File: config.mk
export PLATFORM = asap7
export DESIGN_NAME = core_region_reader
export DESIGN_NICKNAME = d
export VERILOG_FILES = /design/src/rtl/core_region_reader.sv
export SDC_FILE = /design/constraint.sdc
export NUM_CORES = 1
export LEC_CHECK = 0
export BUFFER_PORTS_ARGS = -buffer_cell BUFx2_ASAP7_75t_R
export CAP_MARGIN = 15
export CORE_MARGIN = 1
export CORE_UTILIZATION = 54
export CORNER = TC
export CTS_BUF_LIST = BUFx16f_ASAP7_75t_R
export DETAILED_ROUTE_END_ITERATION = 16
export PLACE_DENSITY = 0.77
export SETUP_SLACK_MARGIN = 40.0
export SLEW_MARGIN = 10
export SYNTH_ARGS = -nofsm -noshare
export SYNTH_HDL_FRONTEND = slang
export SYNTH_SLANG_ARGS = --single-unit
File: constraint.sdc
# times in ps, capacitances in fF
create_clock -name Clk -period 235 [get_ports Clk]
set_clock_uncertainty 10 [all_clocks]
set_input_delay 47 -clock Clk [delete_from_list [all_inputs] [get_ports Clk]]
set_output_delay 47 -clock Clk [all_outputs]
set_load 10 [all_outputs]
File: src/rtl/core_region_reader.sv
// Core-side reader for the pixel-region token readout: walks the token chain per trigger and queues words to the core.
// Optional CORE_READER_HITCNT_EN: the end-of-event word carries the saturated per-event hit count.
module core_region_reader #(
   parameter int DATA_BITS  = 24,
   parameter int SETTLE_CYC = 2,
   parameter int FIFO_DEPTH = 4,
   parameter int CNT_BITS   = 8
) (
   input  logic                 Clk,
   input  logic                 Reset,
   input  logic                 ReqValid,
   input  logic [4:0]           ReqId,
   output logic                 ReqReady,
   output logic                 TokIn,
   output logic [4:0]           TrigIdReq,
   input  logic                 TokChain,
   output logic                 Read,
   input  logic [DATA_BITS-1:0] RegData,
   output logic                 OutValid,
   input  logic                 OutReady,
   output logic [DATA_BITS-1:0] OutData,
   output logic [4:0]           OutTag,
   output logic                 OutEoe
);

   localparam int PTR_BITS = (FIFO_DEPTH > 1) ? $clog2(FIFO_DEPTH) : 1;
   localparam logic [3:0] SETTLE_LOAD = 4'(SETTLE_CYC);
   localparam logic [PTR_BITS:0] ROOM_LIMIT = (PTR_BITS+1)'(FIFO_DEPTH - 2);

   typedef enum logic [2:0] {IDLE, SETTLE, CHECK, READ, CAPTURE, EOE} state_t;

   state_t state, state_nxt;
   logic [3:0] settle_cnt, settle_nxt;
   logic [4:0] trig_id, trig_nxt;
   logic push, push_eoe, pop;
   logic [DATA_BITS-1:0] push_data, eoe_payload;

   logic [PTR_BITS-1:0] wr_ptr, rd_ptr;
   logic [PTR_BITS:0]   count;
   logic [DATA_BITS-1:0] data_mem [FIFO_DEPTH];
   logic [4:0]           tag_mem  [FIFO_DEPTH];
   logic                 eoe_mem  [FIFO_DEPTH];

   always_ff @(posedge Clk or negedge Reset) begin
      if (!Reset) begin
         state      <= IDLE;
         settle_cnt <= '0;
         trig_id    <= '0;
      end else begin
         state      <= state_nxt;
         settle_cnt <= settle_nxt;
         trig_id    <= trig_nxt;
      end
   end

   // Reads are only issued with room for both the data word and the closing EOE word.
   always_comb begin
      state_nxt  = state;
      settle_nxt = settle_cnt;
      trig_nxt   = trig_id;
      push       = 1'b0;
      push_eoe   = 1'b0;
      push_data  = '0;
      ReqReady   = 1'b0;
      Read       = 1'b0;
      unique case (state)
         IDLE: begin
            ReqReady = ReqValid;
            if (ReqValid) begin
               trig_nxt   = ReqId;
               settle_nxt = SETTLE_LOAD;
               state_nxt  = SETTLE;
            end
         end
         SETTLE: begin
            settle_nxt = settle_cnt - 4'd1;
            if (settle_cnt == 4'd1) state_nxt = CHECK;
         end
         CHECK: begin
            if (!TokChain)               state_nxt = EOE;
            else if (count <= ROOM_LIMIT) state_nxt = READ;
         end
         READ: begin
            Read      = 1'b1;
            state_nxt = CAPTURE;
         end
         CAPTURE: begin
            push       = 1'b1;
            push_data  = RegData;
            settle_nxt = SETTLE_LOAD;
            state_nxt  = SETTLE;
         end
         EOE: begin
            push      = 1'b1;
            push_eoe  = 1'b1;
            push_data = eoe_payload;
            state_nxt = IDLE;
         end
         default: state_nxt = IDLE;
      endcase
   end

   assign TokIn     = (state == SETTLE) || (state == CHECK) || (state == READ) || (state == CAPTURE);
   assign TrigIdReq = trig_id;

`ifdef CORE_READER_HITCNT_EN
   logic [CNT_BITS-1:0] hit_cnt;

   always_ff @(posedge Clk or negedge Reset) begin
      if (!Reset)
         hit_cnt <= '0;
      else if (state == IDLE && ReqValid)
         hit_cnt <= '0;
      else if (state == CAPTURE && hit_cnt != '1)
         hit_cnt <= hit_cnt + CNT_BITS'(1);
   end

   assign eoe_payload = DATA_BITS'(hit_cnt);
`else
   assign eoe_payload = '0;
`endif

   assign OutValid = (count != '0);
   assign pop      = OutValid && OutReady;

   always_ff @(posedge Clk or negedge Reset) begin
      if (!Reset) begin
         wr_ptr <= '0;
         rd_ptr <= '0;
         count  <= '0;
      end else begin
         if (push) wr_ptr <= wr_ptr + PTR_BITS'(1);
         if (pop)  rd_ptr <= rd_ptr + PTR_BITS'(1);
         case ({push, pop})
            2'b10:   count <= count + (PTR_BITS+1)'(1);
            2'b01:   count <= count - (PTR_BITS+1)'(1);
            default: count <= count;
         endcase
      end
   end

   always_ff @(posedge Clk) begin
      if (push) begin
         data_mem[wr_ptr] <= push_data;
         tag_mem[wr_ptr]  <= trig_id;
         eoe_mem[wr_ptr]  <= push_eoe;
      end
   end

   // Head fields are forced to zero when empty so reset leaves the outputs clean.
   assign OutData = OutValid ? data_mem[rd_ptr] : '0;
   assign OutTag  = OutValid ? tag_mem[rd_ptr]  : '0;
   assign OutEoe  = OutValid ? eoe_mem[rd_ptr]  : 1'b0;

endmodule
* Word level (Yosys, flattened, before mapping)
Memory sizes are Yosys's and may differ from the RTL's.
Index checks and enable logic that the tools add are counted.
** Cells by class
- Add/sub/neg operators :: 5
- Multipliers :: 0
- Divide/modulo/power cells :: 0
- Order comparisons :: 1
- Eq/ne operators :: 11
- Shifts and indexed selects :: 0
- Multiplexer cells :: 18
- Bitwise logic cells :: 0
- Reduce and logical (&&, ||, !) cells :: 12
** Operator list (number)
- two-way mux 24 bit :: 2
- case mux 3 bit (5 select lines) :: 1
- two-way mux 3 bit :: 4
- case mux 4 bit (3 select lines) :: 1
- two-way mux 1 bit :: 7
- == test 3 x 2 -> 1 bit, second input constant :: 2
- == test 3 bit, second input constant :: 2
- case mux 3 bit (2 select lines) :: 1
- nonzero test 3 bit :: 2
- two-way mux 5 bit :: 1
- adder 2 x 1 -> 2 bit, second input constant :: 2
- == test 4 x 1 -> 1 bit, second input constant :: 1
- two-way mux 4 bit :: 1
- != test 2 bit, second input constant :: 2
- AND reduction 2 bit :: 2
- subtractor 4 x 1 -> 4 bit, second input constant :: 1
- adder 3 x 1 -> 3 bit, second input constant :: 1
- == test 3 x 1 -> 1 bit, second input constant :: 1
- less-or-equal comparator 3 x 2 -> 1 bit, second input constant :: 1
- zero test 3 bit :: 1
- logical OR 1 bit :: 3
- != test 3 bit, second input constant :: 1
- AND reduction 3 bit :: 1
- subtractor 3 x 1 -> 3 bit, second input constant :: 1
- other kinds (5) :: 5
** Storage, ports and cells
- Register bits after elaboration :: 19
- Bits in latches :: 0
- Bits in writable memories :: 120
- Bits in read-only memories :: 0
- Input bits :: 34
- Output and inout port bits :: 39
- Logic and storage cells :: 56
- Memories :: 3
** Memory list
- data_mem :: depth 4, bits a word 24, rd ports 1, clocked after memory_dff 0, wr ports 1, RTL line 40 : logic [DATA_BITS-1:0] data_mem [FIFO_DEPTH];
- tag_mem :: depth 4, bits a word 5, rd ports 1, clocked after memory_dff 0, wr ports 1, RTL line 41 : logic [4:0] tag_mem [FIFO_DEPTH];
- eoe_mem :: depth 4, bits a word 1, rd ports 1, clocked after memory_dff 0, wr ports 1, RTL line 42 : logic eoe_mem [FIFO_DEPTH];

* Depth between registers and ports, before layout
Gate-level depths: netlist of run 1.
- Depth after elaboration :: 5
- Mapped depth :: 6

* Worst setup path before layout of run 1
Ideal clock, no wire load.
- Path kind :: reg-to-output
- From :: reg count[1]
- To :: out OutData[18]
- Arrival time :: 224.5 ps
- Required time :: 178.0 ps
- Slack :: -46.5 ps
- Cell stages (with the launch flop) :: 4
- Path through :: DFFASRHQNx1 NAND3x1 BUFx2 OA21x2
** On the way
- Cells in the longest elaborated chain, start to end :: 2
** RTL lines
- start: declaration :: RTL line 39 : logic [PTR_BITS:0] count;
- start signal: assignment :: RTL line 135 : 2'b10: count <= count + (PTR_BITS+1)'(1);
- start signal: assignment :: RTL line 136 : 2'b01: count <= count - (PTR_BITS+1)'(1);
- start signal: assignment :: RTL line 137 : default: count <= count;
- nonzero test 3 bit :: RTL line 123 : assign OutValid = (count != '0);
- via OutValid :: RTL line 19 : output logic OutValid,
- two-way mux 24 bit :: RTL line 151 : assign OutData = OutValid ? data_mem[rd_ptr] : '0;
- end: declaration :: RTL line 21 : output logic [DATA_BITS-1:0] OutData,
The timed path passes the listed nets, and every way through them passes these cells.

* Final worst setup path of run 1
- From :: reg rd_ptr[0]
- To :: out OutData[1]
** On the way
- Cells in the longest elaborated chain, start to end :: 2
** RTL lines
- start: declaration :: RTL line 38 : logic [PTR_BITS-1:0] wr_ptr, rd_ptr;
- start signal: assignment :: RTL line 133 : if (pop) rd_ptr <= rd_ptr + PTR_BITS'(1);
- memory (4 x 24 bit)
- two-way mux 24 bit :: RTL line 151
No other way between the ends.

==> results.cfg, run 1 <==
[run_status]
status = finished, violations left
violations = hold timing, setup timing

[global_route]
top_usage_layer = M2
use_m2_pct = 26.4
grt_pass1_vias = 7153
grt_util_m3_pct = 26.0
grt_max_degree = 45
grt_pass1_wl_mm = 3.70
grt_overflow = 0
track_usage_pct = 12.2
grt_util_m4_pct = 3.62

[drt]
initialDrtViolationCount = 219
vias_per_cell = 7.47
num_vias = 7997
drc = 0
firstDrtPassIters = 6
wl_per_cell_um = 2.55
wl_mm = 2.73
ant_nets = 0

[placed_design]
dp_hpwl_mm = 1.24
dpl_cell_area_um2 = 111
place_inst = 953
place_congestion = 0.551
port-buffer-count = 72

[setup_path]
ff2ff_path_depth = 7
rr_startpoint = state[2]$_DFFE_PN0P_
timing.critical_path.from_type = flip-flop
r2r-end = data_mem[1][12]$_DFFE_PP_
cp.required_ps = 178
end_kind = output port
r2r_slack_ps = -48
crit_fanout = 20
path_class = flip-flop to output port
cp.arrival_ps = 293

[yosys]
netlist_top_cells_area = DFFHQNx1 (36%), NAND2x1 (8.0%), OA211x2 (7.6%), AO21x1 (7.6%), DFFASRHQNx1 (7.3%)
synth_top_area_share_pct = 35.7
synth_seq_cells = 139
yosys_warnings = 1
yosys.area.top_type = DFFHQNx1
yosysSeqAreaShare_pct = 43.1
syn_area_um2 = 98.0
synthCells = 771
avgSynthCellArea_um2 = 0.127
synthDistinctLibCells = 33

[clock_network]
clockBufferDepth = 2
clk_latency_ps = 62
cts_buffers = 17
htreeDepth = 4
cts_sinks = 139
cts_tree = done
clk_pin_slew_ps = 12
root_buffer = BUFx16f

[sta]
post-route-min-period_ps = 350
slew_viol_final = 0
maxSlewHeadroom_pct = 71.6
fmax_mhz = 2860
fin_tns_setup_ps = -8109
setup_slack_ps = -115
tightest_slew_ps = 90.8
finalSetupViolCount = 171
hold_viol_final = 1
rsz0062_at_grt = yes
finalCritPeriodShare_pct = 149
timing.hold.ws_ps = -0.108

[finish]
fin_area_um2 = 141
multi_input_area_um2 = 54.3
final_common_cell = DFFHQNx1
drive_above_1_share_pct = 53.1
post-route-util_pct = 79.4
layout_common_cells = DFFHQNx1 (120), AO21x1 (85), INVx1 (81)
seqCellArea_um2 = 42.2
diodes = 0
fillers = 580
finalNetCount = 993
area_delta_synth_final_pct = 43.6
fin_cells = 1070

[power]
p_per_area_nw_per_um2 = 33900
peakVddDrop_mv = 9.80
p_leak_uw = 0.168

[run]
drv_cap = 0

[die]
core_area_um2 = 177
num_io_pins = 73
num_rows = 49
start_util_pct = 55.3
die_h_um = 15.5
die_area_um2 = 239
die_w_um = 15.5

[min_path]
hold_class = primary input to asynchronous set/reset pin
## Yosys cell counts
| cell | count |
|---|---|
| NOR2x1 | 80 |
| OAI21x1 | 1 |
| OA31x2 | 1 |
| DFFASRHQNx1 | 19 |
| OA21x2 | 57 |
| INVx2 | 2 |
| XOR2x2 | 1 |
| AND3x1 | 29 |
| NAND2x1 | 90 |
| BUFx3 | 20 |
| OR3x1 | 5 |
| DFFHQNx1 | 120 |
| XNOR2x2 | 7 |
| BUFx12f | 2 |
| AO32x1 | 2 |
| OAI22x1 | 1 |
| AO21x2 | 18 |
| AND2x2 | 27 |
| AO22x1 | 1 |
| AOI21x1 | 2 |
| TIEHIx1 | 1 |
| BUFx2 | 32 |
| BUFx6f | 4 |
| AND2x4 | 1 |
| AND4x1 | 4 |
| NAND3x1 | 1 |
| OR4x1 | 2 |
| OR2x2 | 3 |
| AO21x1 | 85 |
| NOR3x1 | 1 |
| BUFx4f | 2 |
| INVx1 | 86 |
| OA211x2 | 64 |
## metrics by stage
| step | setup slack, ps | total power [uW] |
|---|---|---|
| 2_1_floorplan | -23.4 | 2770 |
| 3_3_place_gp | -51.9 | 3070 |
| 3_5_place_dp | -58.9 | 3090 |
| 4_1_cts | -101 | 4490 |
| 5_1_grt | -120 | 4850 |
| 6_report | -115 | 4770 |
## logic make-up (layout without fill, tap and decap cells)
logic type             Yosys count  after routing  synth area share (%)
AO/OA/AOI/OAI                  232            232                  24.1
XOR/XNOR                         8              8                  1.31
buffers and inverters          148            328                  9.49
flip-flops                     139            139                  43.1
other                            1             19                0.0446
AND/OR/NAND/NOR                243            246                  22.0
## cell type report
class	count	share of cell area, %
clock inverters	13	0.622
flip-flops and latches	139	30.0
repair buffers	208	21.1
multi-input cells	486	38.6
clock buffers	19	4.33
inverters	88	2.84
tie cells	19	0.590
well taps	98	2.03
## where the power goes
| group | internal [uW] | leakage, uW | switching, uW |
|---|---|---|---|
| clock | 568 | 0.0106 | 331 |
| sequential | 959 | 0.0297 | 121 |
| combinational | 1380 | 0.128 | 1410 |
| total | 2900 | 0.168 | 1860 |
## critical path, cell delays in order, from the launching register on
cell and delay (ps):
DFFASRHQNx1 62, BUFx3 32, BUFx24 31, NAND2x1 22
OA211x2 29, OA21x2 22, BUFx6f 22
## routing by layer
layer,vias up,routed length (um)
M6,0,0
M4,91,342
M2,4362,870
M3,658,1430
M1,2886,-
M7,-,0
M5,0,90
## timing repair
action                                  in CTS  in global routing
gates cloned                                26                  6
hold buffers                                 7                  0
endpoints found under the setup margin     178                178
setup buffers                               26                 20
gates resized for setup                    250                 89
endpoints found under the hold margin       25                  0
pin swaps                                   26                 29
## worst max path at each step
stage / startpoint / end / slack (ps) / cells after the start
detailed placement: rd_ptr[0]$_DFFE_PN0P_ / OutData[1] / -59 / 5
CTS: rd_ptr[0]$_DFFE_PN0P_ / OutData[6] / -101 / 6
global route: rd_ptr[0]$_DFFE_PN0P_ / OutData[5] / -120 / 7
floorplan: rd_ptr[0]$_DFFE_PN0P_ / OutData[0] / -23 / 6
finish: rd_ptr[0]$_DFFE_PN0P_ / OutData[1] / -115 / 6
global placement: rd_ptr[0]$_DFFE_PN0P_ / OutData[13] / -52 / 5
## flip-flops by register name, indices dropped and copies added, names as in the netlist
register,cells
eoe_mem,4
TrigIdReq,5
rd_ptr,2
settle_cnt,4
wr_ptr,2
data_mem,96
count,3
tag_mem,20
state,3
(Power assumes the default switching activity.)
==> run 2: changes to the inputs <==
--- a/constraint.sdc
+++ b/constraint.sdc
@@ -4,3 +4,3 @@
 set_input_delay 47 -clock Clk [delete_from_list [all_inputs] [get_ports Clk]]
 set_output_delay 47 -clock Clk [all_outputs]
-set_load 10 [all_outputs]
+set_load 1 [all_outputs]
==> results.cfg, run 2 (same netlist as run 1, synthesis figures left out) <==
[finish]
diodes = 0
layout_common_cells = DFFHQNx1 (120), INVx1 (88), AO21x1 (85)
largest_register_ffs = 96
finalNetCount = 999
area_delta_synth_final_pct = 41.3
fin_cells = 1076
top_register = data_mem
fillers = 623
drive_above_1_share_pct = 54.8
fin_area_um2 = 138
final_common_cell = DFFHQNx1
post-route-util_pct = 78.1

[drt]
firstDrtPassIters = 4
num_vias = 8031
wl_m4_um = 367
wl_per_cell_um = 2.51
drc = 0
vias_per_cell = 7.46
ant_nets = 0
wl_m3_mm = 1.42
wl_m2_um = 841
initialDrtViolationCount = 147
wl_mm = 2.70

[setup_path]
critPathTopFamily = buffers and inverters
cp.arrival_ps = 282
critical_path.cell_chain = BUFx3 -> BUFx4f -> NAND2x1 -> OA211x2 -> OA21x2 -> BUFx2
critPathMaxStageDelay_ps = 64
crit_path_top_delay_cell = DFFASRHQNx1
crit_path_start = rd_ptr[0]$_DFFE_PN0P_
crit_buf_inv = 3
crit_fanout = 7
path_class = flip-flop to output port
timing.critical_path.from_type = flip-flop
end_kind = output port
rr_startpoint = state[2]$_DFFE_PN0P_
cp.required_ps = 178

[sta]
maxSlewHeadroom_pct = 72.4
fin_tns_setup_ps = -6966
fmax_mhz = 2950
post-route-min-period_ps = 339
tightest_slew_ps = 88.3
finalCritPeriodShare_pct = 144
finalSetupViolCount = 169
timing.hold.ws_ps = 0.540
hold_viol_final = 0
setup_slack_ps = -104
rsz0062_at_grt = yes
slew_viol_final = 0

[clock_network]
clockBufferDepth = 2
cts_buffers = 17
cts_sinks = 139
root_buffer = BUFx16f
cts_tree = done
clk_pin_slew_ps = 12
clk_latency_ps = 61
htreeDepth = 4

[power]
peakVddDrop_mv = 10.5
p_per_area_nw_per_um2 = 28800
p_leak_uw = 0.163

[global_route]
use_m2_pct = 26.9
grt_pass1_vias = 7281
grt_util_m4_pct = 3.52
grt_util_m3_pct = 26.2
grt_pass1_wl_mm = 3.73
track_usage_pct = 12.2
grt_overflow = 0
top_usage_layer = M2
grt_max_degree = 31

[die]
die_area_um2 = 239
start_util_pct = 55.3
die_w_um = 15.5
num_rows = 49
die_h_um = 15.5
num_io_pins = 73
core_area_um2 = 177

[run_status]
status = finished, violations left
violations = setup timing

[placed_design]
place_inst = 952
dpl_cell_area_um2 = 110
place_congestion = 0.542
port-buffer-count = 72
dp_hpwl_mm = 1.26

[run]
drv_cap = 0

[min_path]
hold_class = primary input to asynchronous set/reset pin
==> run 2: cell types whose count changed in the layout (fill, tap and decap cells not counted), moves of 6 or more <==
cell | before | now
BUFx12f | 35 | 29
BUFx2 | 40 | 56
BUFx3 | 45 | 68
BUFx6f | 80 | 52
INVx1 | 81 | 88
INVx3 | 11 | 5
NAND2x1 | 68 | 75
NAND2x2 | 22 | 15
NOR2x1 | 40 | 8
NOR2x2 | 40 | 72
==> run 2: routing by layer <==
metal	vias up	share of wire [%]
M2	4350	31
M5	0	2.9
M6	0	0
M4	84	14
M7	-	0
M1	2898	-
M3	699	52
==> run 2: through the flow <==
stage	setup WS (ps)	power, uW
detailed placement	-28.0	2630
finish	-104	3990
global route	-108	4080
CTS	-91.8	3780
global placement	-27.9	2610
floorplan	-5.66	2290
==> run 2: power breakdown <==
group	internal, uW	total, uW	switching [uW]
registers	959	1080	125
logic	1130	2010	883
clock network	566	895	329
total	2650	3990	1340
==> run 2: layout make-up <==
cell class                      instances  area (um2)  area share (%)
Clock buffer                           19        6.09            4.40
Clock inverter                         13       0.831           0.600
Inverter                               88        3.95            2.85
Multi-Input combinational cell        486        55.0            39.7
Sequential cell                       139        42.2            30.5
Tap cell                               98        2.86            2.06
Tie cell                               19       0.831           0.600
Timing Repair Buffer                  214        26.7            19.3
==> run 2: path summary, 6_finish.rpt <==
kind                                             endpoint  slack (ps)  cells past startpoint
worst max-delay path                               OutEoe        -104                      6
worst min-delay path            settle_cnt[1]$_DFFE_PN0P_         0.5                      2
worst max register to register  data_mem[1][15]$_DFFE_PP_         -42                      8
worst min register to register  settle_cnt[1]$_DFFE_PN0P_          57                      1
max in group asynchronous            count[2]$_DFFE_PN0P_         184                      2
min in group Clk                 TrigIdReq[3]$_DFFE_PN0P_          15                      3
==> run 2: what timing repair did <==
action,in CTS,in global routing
setup buffers,34,17
gates resized for setup,196,72
endpoints found under the hold margin,24,1
endpoints found under the setup margin,176,177
hold buffers,6,1
pin swaps,43,13
cloned,29,5
==> run 3: changes to the inputs <==
- SETUP_SLACK_MARGIN: 40.0 -> 50.0
==> results.cfg, run 3 (same netlist as run 1, synthesis figures left out) <==
[clock_network]
htreeDepth = 4
clk_pin_slew_ps = 11
cts_sinks = 139
cts_buffers = 17
clk_latency_ps = 62
clockBufferDepth = 2
cts_tree = done
root_buffer = BUFx16f

[sta]
tightest_slew_ps = 92.6
slew_viol_final = 0
hold_viol_final = 0
finalCritPeriodShare_pct = 139
rsz0062_at_grt = yes
fin_tns_setup_ps = -7375
setup_slack_ps = -91.3
maxSlewHeadroom_pct = 71.1
finalSetupViolCount = 169
fmax_mhz = 3060
post-route-min-period_ps = 326

[setup_path]
critPathMaxStageDelay_ps = 62
critical_path.cell_chain = BUFx6f -> BUFx16f -> NAND2x1 -> OA211x2 -> OA21x2 -> BUFx3
ff2ff_path_depth = 6
cp.required_ps = 178
r2r-end = data_mem[3][18]$_DFFE_PP_
path_class = flip-flop to output port
timing.critical_path.from_type = flip-flop
cp.arrival_ps = 269
end_kind = output port
crit_buf_inv = 3
r2r_slack_ps = -54
rr_startpoint = state[1]$_DFFE_PN0P_
crit_fanout = 11
critPathTopFamily = buffers and inverters
crit_path_top_delay_cell = DFFASRHQNx1

[drt]
wl_per_cell_um = 2.32
firstDrtPassIters = 4
initialDrtViolationCount = 109
wl_mm = 2.45
num_vias = 7642
drc = 0
vias_per_cell = 7.24
ant_nets = 0

[global_route]
grt_pass1_wl_mm = 3.69
grt_max_degree = 31
grt_pass1_vias = 7152
grt_overflow = 0
track_usage_pct = 12.1

[run_status]
status = finished, violations left
violations = setup timing

[power]
p_leak_uw = 0.155
peakVddDrop_mv = 9.14
p_per_area_nw_per_um2 = 28500

[finish]
post-route-util_pct = 76.1
diodes = 0
area_delta_synth_final_pct = 37.6
fillers = 680
finalNetCount = 978
layout_common_cells = DFFHQNx1 (120), INVx1 (88), AO21x1 (85)
final_common_cell = DFFHQNx1
top_register = data_mem
fin_cells = 1055
drive_above_1_share_pct = 53.3
largest_register_ffs = 96

[placed_design]
place_inst = 946
dp_hpwl_mm = 1.27
place_congestion = 0.562
port-buffer-count = 72
dp_slack_ps = -37.5

[die]
core_area_um2 = 177
start_util_pct = 55.3
die_h_um = 15.5
die_area_um2 = 239
num_io_pins = 73
num_rows = 49
die_w_um = 15.5

[run]
drv_cap = 0

[min_path]
hold_class = primary input to asynchronous set/reset pin
## run 3: cell types whose count changed in the layout (fill, tap and decap cells not counted), sizes merged
| cell | change |
|---|---|
| AND2 | -3 |
| BUF | -20 |
| INV | +2 |
## run 3: how the worst max path moves through the flow
stage | from | endpoint | cells after the start
floorplan | rd_ptr[0]$_DFFE_PN0P_ | OutData[0] | 6
global placement | rd_ptr[0]$_DFFE_PN0P_ | OutData[5] | 5
detailed placement | rd_ptr[0]$_DFFE_PN0P_ | OutEoe | 5
CTS | rd_ptr[0]$_DFFE_PN0P_ | OutData[8] | 6
global route | rd_ptr[0]$_DFFE_PN0P_ | OutData[8] | 6
finish | rd_ptr[0]$_DFFE_PN0P_ | OutData[23] | 6
## run 3: worst register-to-register path, delay by kind of cell, from the launching register on
kind	cells	stage delay, ps
buffers and inverters	3	75
and+or+nand+nor	2	91
DFF	1	77
AOI/OAI and AO/OA	1	24
## run 3: metrics by stage
| step | hold WS (ps) | cell area (um2) | total power (uW) |
|---|---|---|---|
| floorplan | 15.8 | 103 | 2290 |
| global placement | 51.8 | 110 | 2570 |
| detailed placement | 51.6 | 110 | 2590 |
| CTS | 2.25 | 131 | 3710 |
| global route | 0.136 | 135 | 3930 |
| finish | 0.573 | 135 | 3840 |
## run 3: layout make-up
class                   instances  area (um2)  area share (%)
multi-input cells             483        54.8            40.6
flip-flops and latches        139        42.2            31.3
repair buffers                196        24.0            17.8
clock buffers                  17        5.45            4.04
inverters                      88        3.92            2.91
well taps                      98        2.86            2.12
clock inverters                15       0.875           0.649
tie cells                      19       0.831           0.616
## run 3: repair_timing
action	CTS	global route
endpoints found under the setup margin	178	178
pin swaps	13	14
gates resized for setup	189	53
cloned	25	1
hold buffers	6	0
setup buffers	35	10
hold endpoints to repair	24	0
## run 3: where the power goes
| part | internal [uW] | switching [uW] |
|---|---|---|
| registers | 959 | 125 |
| clock network | 507 | 309 |
| logic | 1100 | 843 |
| total | 2560 | 1280 |
## run 3: layer usage
layer  routed length, um  part of all wire (%)  track usage [%]
M7                     0                     0                0
M6                     0                     0                0
M5                    58                   2.4             2.54
M4                   288                    12             3.44
M3                  1280                    52             26.2
M2                   816                    33             26.2
